<file path="config.mk">
export PLATFORM = ihp-sg13g2
export DESIGN_NAME = multi_cycle_control
export DESIGN_NICKNAME = d
export VERILOG_FILES = /design/src/rtl/multi_cycle_control.sv
export SDC_FILE = /design/constraint.sdc
export NUM_CORES = 1
export LEC_CHECK = 0
export BUFFER_PORTS_ARGS = -buffer_cell sg13g2_buf_2
export CORE_UTILIZATION = 46
export CTS_CLUSTER_DIAMETER = 200
export DETAILED_ROUTE_END_ITERATION = 12
export GPL_TIMING_DRIVEN = 0
export PLACE_DENSITY = 0.77
export SYNTH_ARGS = -nofsm -noshare
export SYNTH_HDL_FRONTEND = slang
export SYNTH_SLANG_ARGS = --single-unit
</file>
<file path="constraint.sdc">
create_clock -name clk -period 1.4 [get_ports clk]
set_clock_uncertainty 0.2 [all_clocks]
set_input_delay 0.14 -clock clk [delete_from_list [all_inputs] [get_ports clk]]
set_output_delay 0.14 -clock clk [all_outputs]
set_load 0.03 [all_outputs]
</file>
<file path="src/rtl/multi_cycle_control.sv">
// ---------------------------------------------------------------------------
// multi_cycle_control
//   Main control FSM of the multi-cycle CPU. It steps every instruction
//   through fetch, decode, execute, memory and writeback cycles. Each state
//   lasts one cycle. The FSM drives the datapath enables and mux selects. It
//   raises the illegal-instruction exception (Cause=1) and the
//   misaligned-address exception (Cause=2), and it holds a sticky Halt.
//
// Ports
//   clk, reset          clock and synchronous active-high reset
//   opcode/funct3/...   instruction fields from the IR
//   alu_zero            ALU zero flag (combined with PCWriteCond outside)
//   addr_misaligned     ALUOut address not aligned to the access size
//   PCWrite..PCSource   datapath enables and mux selects (Moore decodes)
//   CauseWrite, Cause   cause register load and value
//   Halt                sticky halt, set on entry to HALT
//   instr_retired       count of completed instructions
// ---------------------------------------------------------------------------
module multi_cycle_control #(
    parameter logic [31:0] EXC_VECTOR = 32'h0000_0100,
    parameter logic [4:0]  LINK_REG   = 5'd31
) (
    input  logic        clk,
    input  logic        reset,
    input  logic [6:0]  opcode,
    input  logic [2:0]  funct3,
    input  logic        funct7_5,
    input  logic        alu_zero,
    input  logic        addr_misaligned,
    output logic        PCWrite,
    output logic        PCWriteCond,
    output logic        IorD,
    output logic        MemRead,
    output logic        MemWrite,
    output logic        IRWrite,
    output logic        RegWrite,
    output logic        RegDstLink,
    output logic [1:0]  MemtoReg,
    output logic [1:0]  ALUSrcA,
    output logic [1:0]  ALUSrcB,
    output logic [1:0]  ALUOp,
    output logic [1:0]  PCSource,
    output logic        CauseWrite,
    output logic [31:0] Cause,
    output logic        Halt,
    output logic [31:0] instr_retired
);

    typedef enum logic [3:0] {
        S_FETCH    = 4'd0,
        S_DECODE   = 4'd1,
        S_EXEC_R   = 4'd2,
        S_EXEC_I   = 4'd3,
        S_ALU_WB   = 4'd4,
        S_LUI      = 4'd5,
        S_MEM_ADDR = 4'd6,
        S_MEM_CHK  = 4'd7,
        S_MEM_RD   = 4'd8,
        S_MEM_WB   = 4'd9,
        S_MEM_WR   = 4'd10,
        S_BRANCH   = 4'd11,
        S_JAL      = 4'd12,
        S_EXCEPT   = 4'd13,
        S_HALT     = 4'd14
    } state_t;

    state_t     state;
    logic [1:0] cause_q;
    logic       halt_q;

    // Raw strobes before the reset mask.
    logic pcw_r, pcwc_r, mr_r, mw_r, irw_r, rw_r, cw_r;

    // These fields are consumed by the datapath, not by the sequencer. The
    // signal exists only so that they are referenced.
    logic unused_ok;
    assign unused_ok = ^{funct3, funct7_5, alu_zero, EXC_VECTOR, LINK_REG};

    always_ff @(posedge clk) begin
        if (reset) begin
            state         <= S_FETCH;
            halt_q        <= 1'b0;
            cause_q       <= 2'd0;
            instr_retired <= 32'd0;
        end else begin
            case (state)
                S_FETCH:  state <= S_DECODE;
                S_DECODE: begin
                    case (opcode)
                        7'h33:        state <= S_EXEC_R;
                        7'h13:        state <= S_EXEC_I;
                        7'h03, 7'h23: state <= S_MEM_ADDR;
                        7'h63:        state <= S_BRANCH;
                        7'h6F:        state <= S_JAL;
                        7'h37:        state <= S_LUI;
                        7'h73: begin
                            state  <= S_HALT;
                            halt_q <= 1'b1;   // visible from the first HALT cycle
                        end
                        default: begin
                            state   <= S_EXCEPT;
                            cause_q <= 2'd1;
                        end
                    endcase
                end
                S_EXEC_R, S_EXEC_I, S_LUI: state <= S_ALU_WB;
                S_MEM_ADDR: state <= S_MEM_CHK;
                // The alignment flag is only meaningful one cycle after the
                // address reaches ALUOut, so it is checked here.
                S_MEM_CHK: begin
                    if (addr_misaligned) begin
                        state   <= S_EXCEPT;
                        cause_q <= 2'd2;
                    end else if (opcode == 7'h03) begin
                        state <= S_MEM_RD;
                    end else begin
                        state <= S_MEM_WR;
                    end
                end
                S_MEM_RD: state <= S_MEM_WB;
                // Completing states: the instruction retires on the way back
                // to FETCH.
                S_ALU_WB, S_MEM_WB, S_MEM_WR, S_BRANCH, S_JAL: begin
                    state         <= S_FETCH;
                    instr_retired <= instr_retired + 32'd1;
                end
                S_EXCEPT: state <= S_FETCH;
                S_HALT:   state <= S_HALT;
                default:  state <= S_FETCH;
            endcase
        end
    end

    always_comb begin
        pcw_r      = 1'b0;
        pcwc_r     = 1'b0;
        mr_r       = 1'b0;
        mw_r       = 1'b0;
        irw_r      = 1'b0;
        rw_r       = 1'b0;
        cw_r       = 1'b0;
        IorD       = 1'b0;
        RegDstLink = 1'b0;
        MemtoReg   = 2'd0;
        ALUSrcA    = 2'd0;
        ALUSrcB    = 2'd0;
        ALUOp      = 2'd0;
        PCSource   = 2'd0;
        case (state)
            S_FETCH: begin
                mr_r    = 1'b1;
                irw_r   = 1'b1;
                pcw_r   = 1'b1;
                ALUSrcB = 2'd1;
            end
            S_DECODE:   ALUSrcB = 2'd2;
            S_EXEC_R: begin
                ALUSrcA = 2'd1;
                ALUOp   = 2'd2;
            end
            S_EXEC_I: begin
                ALUSrcA = 2'd1;
                ALUSrcB = 2'd2;
                ALUOp   = 2'd2;
            end
            S_ALU_WB:   rw_r = 1'b1;
            S_LUI: begin
                ALUSrcA = 2'd2;
                ALUSrcB = 2'd2;
            end
            S_MEM_ADDR: begin
                ALUSrcA = 2'd1;
                ALUSrcB = 2'd2;
            end
            S_MEM_RD: begin
                mr_r = 1'b1;
                IorD = 1'b1;
            end
            S_MEM_WB: begin
                rw_r     = 1'b1;
                MemtoReg = 2'd1;
            end
            S_MEM_WR: begin
                mw_r = 1'b1;
                IorD = 1'b1;
            end
            S_BRANCH: begin
                ALUSrcA  = 2'd1;
                ALUOp    = 2'd1;
                pcwc_r   = 1'b1;
                PCSource = 2'd1;
            end
            S_JAL: begin
                rw_r     = 1'b1;
                MemtoReg = 2'd2;
                pcw_r    = 1'b1;
                PCSource = 2'd1;
            end
            S_EXCEPT: begin
                rw_r       = 1'b1;
                RegDstLink = 1'b1;
                MemtoReg   = 2'd2;
                cw_r       = 1'b1;
                pcw_r      = 1'b1;
                PCSource   = 2'd2;
            end
            default: ;
        endcase
    end

    // Reset gates every write and strobe in the same cycle. This stops an
    // interrupted instruction from writing memory or the register file.
    assign PCWrite     = pcw_r  & ~reset;
    assign PCWriteCond = pcwc_r & ~reset;
    assign MemRead     = mr_r   & ~reset;
    assign MemWrite    = mw_r   & ~reset;
    assign IRWrite     = irw_r  & ~reset;
    assign RegWrite    = rw_r   & ~reset;
    assign CauseWrite  = cw_r   & ~reset;
    assign Cause       = {30'd0, cause_q};
    assign Halt        = halt_q;

endmodule

</file>
==> results of run 1 <==
stage by stage:
step | cells | setup slack (ps) | TNS (ps)
2_1_floorplan | 403 | -127.9 | -757.8
3_3_place_gp | 463 | -221.2 | -2934
3_5_place_dp | 478 | -350.4 | -4439
4_1_cts | 520 | -76.23 | -882.8
5_1_grt | 536 | -135.5 | -2011
6_report | 536 | -84.83 | -607.6
what timing repair did:
item	CTS	global route
hold buffers	3	0
pin swaps	21	18
setup endpoints to repair	37	32
resized for setup	42	22
setup buffers	23	17
endpoints found under the hold margin	2	0
cells in the mapped netlist:
library cell / count / area [sq um]
sg13g2_o21ai_1: 18 / 163.3
sg13g2_dfrbpq_1: 39 / 1911
sg13g2_nand3b_1: 3 / 38.10
sg13g2_nor2_2: 1 / 10.89
sg13g2_xnor2_1: 10 / 145.2
sg13g2_tiehi: 1 / 7.258
sg13g2_inv_1: 18 / 97.98
sg13g2_xor2_1: 6 / 87.09
sg13g2_nor4_2: 1 / 21.77
sg13g2_nand2b_2: 1 / 14.52
sg13g2_nor3_2: 1 / 16.33
sg13g2_a21o_1: 1 / 12.70
sg13g2_nand4_1: 14 / 152.4
sg13g2_or3_1: 6 / 76.20
sg13g2_nor4_1: 9 / 97.98
sg13g2_buf_4: 2 / 29.03
sg13g2_or2_1: 1 / 9.072
sg13g2_nand3_1: 10 / 90.72
sg13g2_and3_1: 2 / 25.40
sg13g2_and4_2: 2 / 32.66
sg13g2_nand2b_1: 9 / 81.65
sg13g2_buf_1: 44 / 319.3
sg13g2_mux2_2: 2 / 39.92
sg13g2_a21oi_1: 21 / 190.5
sg13g2_a221oi_1: 2 / 29.03
sg13g2_nand2_1: 18 / 130.6
sg13g2_and2_1: 7 / 63.50
sg13g2_nor2_1: 43 / 312.1
sg13g2_nor2b_1: 14 / 127.0
sg13g2_tielo: 1 / 7.258
sg13g2_a22oi_1: 2 / 21.70
sg13g2_and4_1: 5 / 72.58
sg13g2_mux2_1: 8 / 145.2
sg13g2_dlygate4sd2_1: 1 / 14.52
sg13g2_nor3_1: 13 / 117.9
sequential cells by signal, indices dropped and copies added (netlist names):
| signal | flops |
|---|---|
| Halt | 1 |
| state | 4 |
| cause_q | 2 |
| instr_retired | 32 |
layout by cell type (no fill, tap or decap), drive strengths merged:
cell | Yosys | routed
dlygate4sd3 | 0 | 3
nand2b | 10 | 10
xnor2 | 10 | 10
and3 | 2 | 2
a22oi | 2 | 2
mux2 | 10 | 10
and2 | 7 | 7
nor2 | 44 | 44
nor3 | 14 | 14
and4 | 7 | 7
buf | 46 | 175
nor2b | 14 | 14
xor2 | 6 | 6
or2 | 1 | 1
nor4 | 10 | 10
dlygate4sd2 | 1 | 1
dfrbpq | 39 | 39
a221oi | 2 | 2
or3 | 6 | 6
tielo | 1 | 30
nand4 | 14 | 14
nand3 | 10 | 10
inv | 18 | 19
nand2 | 18 | 18
a21o | 1 | 1
nand3b | 3 | 3
o21ai | 18 | 18
tiehi | 1 | 39
a21oi | 21 | 21
cells by family (layout without fill, tap and decap cells):
logic type	count (synthesis)	in the layout	share of synthesized area [%]
and+or+nand+nor	160	160	31.65
buffers and inverters	65	198	9.781
AOI/OAI and AO/OA	44	44	8.855
DFF	39	39	40.55
xor gates and xnor gates	16	16	4.929
muxes	10	10	3.928
other	2	69	0.3081
worst paths after layout:
check / start / to / slack [ps]
worst max-delay path: instr_retired[8]$_SDFFE_PP0P_ / instr_retired[29]$_SDFFE_PP0P_ / -80
worst min-delay path: opcode[5] / state[1]$_SDFF_PP0_ / 40
worst max register to register: instr_retired[8]$_SDFFE_PP0P_ / instr_retired[29]$_SDFFE_PP0P_ / -80
worst min register to register: Halt$_SDFFE_PP0P_ / Halt$_SDFFE_PP0P_ / 110
final cells by class:
class                   count  share of cell area [%]
plain buffers              47                   6.386
clock buffers              15                   2.576
clock inverters             1                 0.08049
inverters                  18                   1.503
multi-input cells         230                   35.79
flip-flops and latches     39                   28.66
tie cells                  69                   7.405
repair buffers            117                   17.60
per-layer routing:
metal   global-route usage (%)  up-vias  wire, microns
Metal1                       -     1476              -
Metal2                   22.91     1214           6538
Metal3                   11.98       71           4656
Metal4                       0        2            354
Metal5                       0        -              6
power by group through the flow:
stage	clock, mW	sequential (mW)	combinational [mW]
floorplan	0	1.66	0.549
global placement	0	1.65	0.769
detailed placement	0	1.65	0.799
CTS	0.573	1.64	0.878
global route	0.624	1.65	1.10
finish	0.558	1.65	1.01
worst max-delay path, cell delays in order (launching register included):
cell	delay, ps
sg13g2_dfrbpq_2	190
sg13g2_and4_2	200
sg13g2_and4_1	140
sg13g2_nand4_1	150
sg13g2_buf_2	160
sg13g2_nor4_2	150
sg13g2_mux2_1	180
==> reports/summary.log, run 1 <==
qor: global_route.grt_overflow 0
qor: clocking.tritoncts_num_sinks 39
qor: final_layout.antenna_cells_inserted 0
qor: clocking.path_clk_slew 50 ps
qor: power.switchingPower 899.1 uW
qor: final_layout.final.fill_count 496
qor: yosys.number_of_synthesized_register_bits 39
qor: place.hpwlAfterDp 8362 microns
qor: power.combPwrFrac 31.5%
qor: clocking.cts_tree done
qor: status.violations setup timing
qor: place.globalplace.congestion 0.5267
qor: yosys.mapped_avg_cell_area 14.02 sq um
qor: detailed_routing.drtAntennaViolNets 0
qor: detailed_routing.firstDrtPassIters 4
qor: floorplan.die_w 136.2 microns
qor: timing.tightest_slew_margin_relative_to_the_limit 87.45%
qor: floorplan.die_height 136.2 microns
qor: yosys.synthCells 336
qor: global_route.grt_usage 8.397%
qor: yosys.yosysWarningCount 1
qor: yosys.syn_area 0.004712 sq mm
qor: timing.final.hold.worst_slack 36.85 ps
qor: timing.fanout_violations 0
qor: final_layout.layout-area-overhead-vs-synth 43.51%
qor: timing.finalSetupViolCount 18
qor: status.run_status finished with violations
qor: final_layout.multi_input_comb_area 0.002420 sq mm
qor: flow_run.max_capacitance_violation_total 0
qor: timing.rsz_0062_raised_after_global_routing yes
qor: final_layout.final_area 0.006762 sq mm
qor: final_layout.finish.utilization 68.26%
qor: global_route.first_global_vias 2707
qor: yosys.ys_seq_area_share 40.55%
qor: timing.setup_slack -84.83 ps
qor: global_route.grt_antenna_before_repair 0
qor: floorplan.floorplan.initialDensity 47.56%
qor: timing.total_count_of_hold_check_failures_in_the_final_report 0
qor: worst_setup_path.worst_ep_arrival_time 1400 ps
qor: power.power_density 475.9 mW/mm^2
qor: worst_setup_path.cp-start-kind flip-flop
qor: timing.maximum_clock_frequency 673.5 MHz
qor: place.dpl-instance-area 0.005871 sq mm
qor: final_layout.sequential_cell_area 0.001938 sq mm
qor: detailed_routing.vias 2763
qor: power.p_int 2.319 mW
qor: floorplan.core_area 0.009907 sq mm
qor: worst_setup_path.r2r_cells 6
qor: timing.layout_worst_path_cycle_share 106.1%
qor: yosys.synth_cell_type_count 35
qor: timing.timing_max_transition_violations_final 0
qor: worst_setup_path.crit_path_max_fanout 4
qor: detailed_routing.postRouteWirelength 11560 microns
qor: power.power.sequential.fraction 51.1%
qor: global_route.grt_pass1_wl 17440 microns
qor: floorplan.io_pins 99
qor: hold_path.hold-path-cell-count 4
qor: clocking.clock_tree.htree_level_count 3
qor: power.peakVddDrop 0.005541 V
qor: clocking.worstSkewPairLatency 230 ps
qor: power.clock_power_share 17.3%
qor: power.leakage 237.5 nW
qor: floorplan.floorplan.rows 26
qor: detailed_routing.routedWlPerCell 21.56 microns
qor: final_layout.nets 546
qor: clocking.cts_root_buffer sg13g2_buf_4
qor: global_route.grt_start_max_net_pins 9
qor: power.power_switching_share 27.94%
qor: place.portBuffers 60
qor: detailed_routing.initialDrtViolationCount 286
qor: worst_setup_path.timing.setup.critical_path_class flip-flop to flip-flop
qor: detailed_routing.post_drt_via_cell_ratio 5.155
qor: clocking.cts_max_path_buffers 2
qor: hold_path.classification_of_the_worst_slack_hold_path primary input to flip-flop
qor: floorplan.design.die.area 0.01855 sq mm
qor: worst_setup_path.cp.required 1310 ps
qor: final_layout.drive_gt1_share 25.19%
qor: floorplan.nWellTaps 0
qor: timing.worst_pin_slew 314.6 ps
qor: detailed_routing.drt_drc 0
qor: clocking.cts_buffers 9
qor: timing.finalCriticalPeriod 1485 ps
qor: power.power.total 3.218 mW
qor: worst_setup_path.worstSetupEndpointType flip-flop
(Power assumes the default switching activity.)
==> run 2, diff against run 1 <==
--- a/config.mk
+++ b/config.mk
@@ -10,7 +10,7 @@
 export CTS_CLUSTER_DIAMETER = 200
 export DETAILED_ROUTE_END_ITERATION = 12
 export GPL_TIMING_DRIVEN = 0
-export PLACE_DENSITY = 0.77
+export PLACE_DENSITY = 0.74
 export SYNTH_ARGS = -nofsm -noshare
 export SYNTH_HDL_FRONTEND = slang
 export SYNTH_SLANG_ARGS = --single-unit
==> constraint.sdc (replaced) <==
create_clock -name clk -period 1.76 [get_ports clk]
set_clock_uncertainty 0.2 [all_clocks]
set_input_delay 0.176 -clock clk [delete_from_list [all_inputs] [get_ports clk]]
set_output_delay 0.176 -clock clk [all_outputs]
set_load 0.03 [all_outputs]
==> run 2 against run 1 <==
Effect of this change: the flow now finishes without violations; global-route usage down 0.62 points; maximum frequency decreased by 9.7%; sequential share of layout area increased by 3.1 points; power is 28% lower; die area unchanged; sequential power fell by 21%; routed wire length shrank 14%; setup slack better by 200 ps; non-clock buffer count is 40 lower; worst hold slack got worse by 3.2 ps; core utilization shrank 7.6 points; via count is 10% lower; highest routed layer is now Metal4.
==> reports/summary.log, run 2 (synthesis results as in run 1) <==
qor: status.run_status completed
qor: floorplan.die_height 136.2 microns
qor: detailed_routing.postRouteWirelength 9940 microns
qor: place.globalplace.congestion 0.5236
qor: timing.timing_max_transition_violations_final 0
qor: worst_setup_path.worst_ep_arrival_time 1550 ps
qor: timing.layout_worst_path_cycle_share 93.48%
qor: detailed_routing.post_drt_via_cell_ratio 5.047
qor: floorplan.core_area 0.009907 sq mm
qor: final_layout.nets 506
qor: flow_run.max_capacitance_violation_total 0
qor: power.combPwrFrac 27.4%
qor: place.dpl-instance-area 0.005851 sq mm
qor: power.power_switching_share 27.76%
qor: power.peakVddDrop 0.007145 V
qor: place.hpwlAfterDp 8171 microns
qor: hold_path.classification_of_the_worst_slack_hold_path primary input to flip-flop
qor: detailed_routing.firstDrtPassIters 4
qor: final_layout.layout_commonest_cell sg13g2_buf_2
qor: clocking.tritoncts_num_sinks 39
qor: final_layout.final_area 0.006013 sq mm
qor: timing.total_count_of_hold_check_failures_in_the_final_report 0
qor: clocking.cts_root_buffer sg13g2_buf_4
qor: clocking.cts_tree done
qor: floorplan.io_pins 99
qor: power.clock_power_share 16.6%
qor: global_route.grt_overflow 0
qor: floorplan.nWellTaps 0
qor: floorplan.die_w 136.2 microns
qor: global_route.grt_usage 7.781%
qor: detailed_routing.initialDrtViolationCount 215
qor: final_layout.antenna_cells_inserted 0
qor: power.power.sequential.fraction 56.0%
qor: detailed_routing.drtAntennaViolNets 0
qor: final_layout.largest-register instr_retired
qor: timing.worst_pin_slew 445.1 ps
qor: power.power_density 385.0 mW/mm^2
qor: global_route.grt_antenna_before_repair 0
qor: clocking.worstSkewPairLatency 230 ps
qor: detailed_routing.routedWlPerCell 20.29 microns
qor: global_route.grt_pass1_wl 16080 microns
qor: detailed_routing.drt_drc 0
qor: timing.finalSetupViolCount 0
qor: worst_setup_path.crit_path_max_fanout 6
qor: floorplan.floorplan.rows 26
qor: worst_setup_path.timing.setup.critical_path_class flip-flop to flip-flop
qor: timing.maximum_clock_frequency 607.8 MHz
qor: clocking.cts_max_path_buffers 2
qor: worst_setup_path.cp.required 1670 ps
qor: global_route.grt_start_max_net_pins 9
qor: power.p_int 1.672 mW
qor: final_layout.largest_register_ff_count 32
qor: final_layout.drive_gt1_share 16.53%
qor: floorplan.floorplan.initialDensity 47.56%
qor: timing.tightest_slew_margin_relative_to_the_limit 82.25%
qor: timing.setup_slack 114.8 ps
qor: worst_setup_path.cp-start-kind flip-flop
qor: clocking.cts_buffers 9
qor: timing.final.hold.worst_slack 33.69 ps
qor: clocking.path_clk_slew 40 ps
qor: timing.finalCriticalPeriod 1645 ps
qor: worst_setup_path.worstSetupEndpointType flip-flop
qor: power.leakage 262.2 nW
qor: final_layout.finish.utilization 60.70%
qor: final_layout.layout-area-overhead-vs-synth 27.61%
qor: timing.rsz_0062_raised_after_global_routing yes
qor: detailed_routing.vias 2473
qor: place.portBuffers 60
qor: timing.fanout_violations 0
qor: clocking.clock_tree.htree_level_count 3
qor: power.switchingPower 642.6 uW
qor: global_route.first_global_vias 2580
qor: final_layout.top_regs instr_retired (32), state (4), cause_q (2)
qor: floorplan.design.die.area 0.01855 sq mm
qor: place.place_worst_setup_slack -64.86 ps
qor: final_layout.layout_common_cells 61 x sg13g2_buf_2, 59 x sg13g2_buf_1, 43 x sg13g2_nor2_1
[run 2: cell count changes in the layout (fill, tap and decap cells not counted), moves of 4 or more]
| cell | delta |
|---|---|
| sg13g2_a21oi_1 | +5 |
| sg13g2_a21oi_2 | -5 |
| sg13g2_buf_1 | -22 |
| sg13g2_buf_2 | -5 |
| sg13g2_buf_4 | -4 |
| sg13g2_buf_8 | -12 |
| sg13g2_dfrbpq_1 | +15 |
| sg13g2_dfrbpq_2 | -15 |
| sg13g2_nor3_1 | +4 |
| sg13g2_nor3_2 | -4 |
[run 2: repair_timing]
item,in CTS,in global routing
hold buffers,1,0
endpoints found under the setup margin,3,3
endpoints found under the hold margin,1,0
resized for setup,0,2
pin swaps,1,1
setup buffers,1,0
[run 2: layer usage]
| metal | GRT usage [%] | wire length, microns | vias to the layer above |
|---|---|---|---|
| Metal1 | - | - | 1385 |
| Metal2 | 20.49 | 5492 | 1046 |
| Metal3 | 11.67 | 4230 | 42 |
| Metal4 | 0 | 216 | 0 |
| Metal5 | 0 | 0 | - |
[run 2: layout make-up]
class	instances	area [sq um]
Inverter	18	97.98
Fill cell	572	3894
Tie cell	69	500.8
Clock buffer	9	130.6
Sequential cell	39	1911
Clock inverter	1	5.443
Buffer	47	362.9
Timing Repair Buffer	77	678.6
Multi-Input combinational cell	230	2326
[run 2: worst paths after layout]
| kind | startpoint | end | slack (ps) | cells after the start |
|---|---|---|---|---|
| setup / recovery | instr_retired[5]$_SDFFE_PP0P_ | instr_retired[29]$_SDFFE_PP0P_ | 110 | 6 |
| setup reg to reg | instr_retired[5]$_SDFFE_PP0P_ | instr_retired[29]$_SDFFE_PP0P_ | 110 | 6 |
| hold reg to reg | Halt$_SDFFE_PP0P_ | Halt$_SDFFE_PP0P_ | 100 | 2 |
| hold / removal | opcode[6] | Halt$_SDFFE_PP0P_ | 30 | 4 |
[run 2: through the flow]
stage / TNS (ps) / total power [mW] / std cells
floorplan: 0 / 1.759 / 403
global placement: 0 / 1.920 / 463
detailed placement: -123.5 / 1.941 / 478
CTS: 0 / 2.325 / 490
global route: -6.033 / 2.448 / 490
finish: 0 / 2.315 / 490
[run 2: critical path, stage by stage (launching register included)]
cell and delay [ps]:
sg13g2_dfrbpq_1 240, sg13g2_and4_2 230, sg13g2_and4_1 170, sg13g2_nand4_1 150
sg13g2_buf_1 150, sg13g2_nor4_1 200, sg13g2_mux2_1 200
[run 2: power groups by stage]
stage,Sequential [mW],Clock [mW],Combinational (mW)
floorplan,1.32,0,0.437
global placement,1.31,0,0.611
detailed placement,1.31,0,0.629
CTS,1.30,0.396,0.632
global route,1.30,0.441,0.708
finish,1.30,0.384,0.633
==> run 3, diff against run 2 <==
==> constraint.sdc (replaced) <==
create_clock -name clk -period 1.8 [get_ports clk]
set_clock_uncertainty 0.2 [all_clocks]
set_input_delay 0.18 -clock clk [delete_from_list [all_inputs] [get_ports clk]]
set_output_delay 0.18 -clock clk [all_outputs]
set_load 0.03 [all_outputs]
==> run 3 against run 2 <==
Effect of this change: maximum frequency is 1.6% lower; core utilization hardly changed; global-route usage is the same; register-to-register slack about the same; clock power decreased by 2%; critical endpoint is now instr_retired[27]$_SDFFE_PP0P_.
==> reports/summary.log, run 3 (synthesis results as in run 1) <==
qor: status.run_status completed
qor: final_layout.instances_no_fill 490
qor: clocking.cts_max_path_buffers 2
qor: final_layout.final.fill_count 572
qor: global_route.grt_start_max_net_pins 9
qor: detailed_routing.drt_drc 0
qor: hold_path.hold_end Halt$_SDFFE_PP0P_
qor: timing.total_count_of_hold_check_failures_in_the_final_report 0
qor: timing.layout_worst_path_cycle_share 92.85%
qor: place.dp.cells 478
qor: final_layout.top_regs instr_retired (32), state (4), cause_q (2)
qor: clocking.clock_tree.htree_level_count 3
qor: floorplan.nWellTaps 0
qor: timing.finalCriticalPeriod 1671 ps
qor: place.hpwlAfterDp 8171 microns
qor: floorplan.core_area 0.009907 sq mm
qor: clocking.cts-resized-gates 0
qor: detailed_routing.postRouteWirelength 9904 microns
qor: hold_path.timing.hold.worst.start opcode[6]
qor: timing.finalSetupViolCount 0
qor: floorplan.floorplan.rows 26
qor: clocking.worstSkewPairLatency 230 ps
qor: final_layout.multi_input_comb_area 0.002326 sq mm
qor: floorplan.io_pins 99
qor: worst_setup_path.critical_path.slowest_cell sg13g2_dfrbpq_1
qor: worst_setup_path.crit_path_max_incr_delay 240 ps
qor: power.leakage 262.1 nW
qor: floorplan.design.die.area 0.01855 sq mm
qor: global_route.globalRoutemetal4Util 0%
qor: timing.rsz_0062_raised_after_global_routing no
qor: worst_setup_path.r2r_end instr_retired[27]$_SDFFE_PP0P_
qor: detailed_routing.vias 2482
qor: clocking.path_clk_slew 40 ps
qor: place.globalplace.congestion 0.5236
qor: timing.setup_slack 128.7 ps
qor: global_route.gr-max-usage-layer Metal2
qor: global_route.grt_overflow 0
qor: final_layout.largest_register_ff_count 32
qor: worst_setup_path.worst_ep_arrival_time 1580 ps
qor: detailed_routing.initialDrtViolationCount 225
qor: worst_setup_path.cell_by_cell_listing_of_the_critical_path and4_2 > and4_1 > nand4_1 > buf_4 > buf_1 > nor3_2 > mux2_1
qor: worst_setup_path.cp-start-kind flip-flop
qor: global_route.globalRoutemetal3Util 11.67%
qor: timing.tightest_slew_margin_relative_to_the_limit 82.91%
qor: detailed_routing.drtAntennaViolNets 0
qor: floorplan.floorplan.initialDensity 47.56%
qor: global_route.first_global_vias 2580
qor: global_route.grt_use_metal2 20.49%
qor: place.place_worst_setup_slack -24.86 ps
qor: power.power_density 376.3 mW/mm^2
qor: timing.maximum_clock_frequency 598.3 MHz
qor: floorplan.die_height 136.2 microns
qor: floorplan.die_w 136.2 microns
qor: hold_path.hold-path-cell-count 4
qor: final_layout.nets 506
qor: final_layout.largest-register instr_retired
qor: worst_setup_path.crit_path_max_fanout 8
qor: detailed_routing.routedWlPerCell 20.21 microns
qor: final_layout.antenna_cells_inserted 0
qor: power.power.total 2.262 mW
qor: detailed_routing.firstDrtPassIters 4
qor: clocking.tritoncts_num_sinks 39
qor: final_layout.final_area 0.006011 sq mm
qor: worst_setup_path.r2r_slack 130 ps
qor: final_layout.layout-area-overhead-vs-synth 27.57%
qor: detailed_routing.post_drt_via_cell_ratio 5.065
qor: place.dpl-instance-area 0.005851 sq mm
qor: flow_run.max_capacitance_violation_total 0
qor: worst_setup_path.timing.setup.critical_path_class flip-flop to flip-flop
qor: global_route.grt_pass1_wl 16080 microns
qor: global_route.grt_antenna_before_repair 0
qor: clocking.cts_tree done
qor: worst_setup_path.critical_path.reg2reg.startpoint instr_retired[5]$_SDFFE_PP0P_
qor: clocking.cts_buffers 9
qor: worst_setup_path.worstSetupEndpointType flip-flop
qor: clocking.cts_root_buffer sg13g2_buf_4
qor: power.peakVddDrop 0.006967 V
qor: hold_path.classification_of_the_worst_slack_hold_path primary input to flip-flop
qor: timing.timing_max_transition_violations_final 0
qor: final_layout.layout_common_cells 60 x sg13g2_buf_1, 60 x sg13g2_buf_2, 43 x sg13g2_nor2_1
qor: timing.fanout_violations 0
qor: final_layout.sequential_cell_area 0.001911 sq mm
qor: global_route.grt_usage 7.781%
qor: final_layout.drive_gt1_share 16.12%
qor: place.portBuffers 60
qor: worst_setup_path.r2r_cells 7
qor: timing.worst_pin_slew 428.5 ps
qor: final_layout.finish.utilization 60.68%
qor: worst_setup_path.cp.required 1710 ps
## run 3: repair_timing
action                     in CTS  in global routing
hold buffers                    1                  0
setup buffers                   1                  0
setup endpoints to repair       3                  0
hold endpoints to repair        1                  0
## run 3: worst max path at each step
stage	cells after the start	end	slack [ps]	startpoint
2_1_floorplan	6	instr_retired[27]$_SDFFE_PP0P_	170	instr_retired[6]$_SDFFE_PP0P_
3_3_place_gp	6	instr_retired[27]$_SDFFE_PP0P_	130	instr_retired[5]$_SDFFE_PP0P_
3_5_place_dp	7	instr_retired[27]$_SDFFE_PP0P_	-20	instr_retired[5]$_SDFFE_PP0P_
4_1_cts	7	instr_retired[27]$_SDFFE_PP0P_	120	instr_retired[5]$_SDFFE_PP0P_
5_1_grt	5	instr_retired[16]$_SDFFE_PP0P_	20	state[0]$_SDFF_PP0_
6_report	7	instr_retired[27]$_SDFFE_PP0P_	130	instr_retired[5]$_SDFFE_PP0P_
## run 3: final cells by class
type / count / share of cell area [%]
Timing Repair Buffer: 77 / 11.26
Tie cell: 69 / 8.331
Buffer: 47 / 6.037
Clock buffer: 9 / 2.173
Inverter: 18 / 1.630
Sequential cell: 39 / 31.78
Multi-Input combinational cell: 230 / 38.70
Clock inverter: 1 / 0.09055
## run 3: report_power, final
group          internal [mW]  switching [mW]  total [mW]
clock network          0.185           0.190       0.375
registers               1.24          0.0313        1.27
logic                  0.214           0.406       0.619
total                   1.63           0.627        2.26
## run 3: per-stage QoR
stage                     hold WS, ps  TNS [ps]
after floorplan                 95.92         0
after global placement          86.54         0
after detailed placement        91.74    -24.86
after CTS                       28.50         0
after global routing            40.46         0
final                           38.21         0
## run 3: worst max-delay path, delay by kind of cell (launching register included)
family	cells	cell delay, ps
DFF	1	240
and+or+nand+nor	4	670
muxes	1	180
buffers and inverters	2	270
## run 3: per-layer routing
metal / vias up / routed length [microns]
Metal2: 1045 / 5371
Metal4: 0 / 292
Metal5: - / 0
Metal1: 1386 / -
Metal3: 51 / 4240
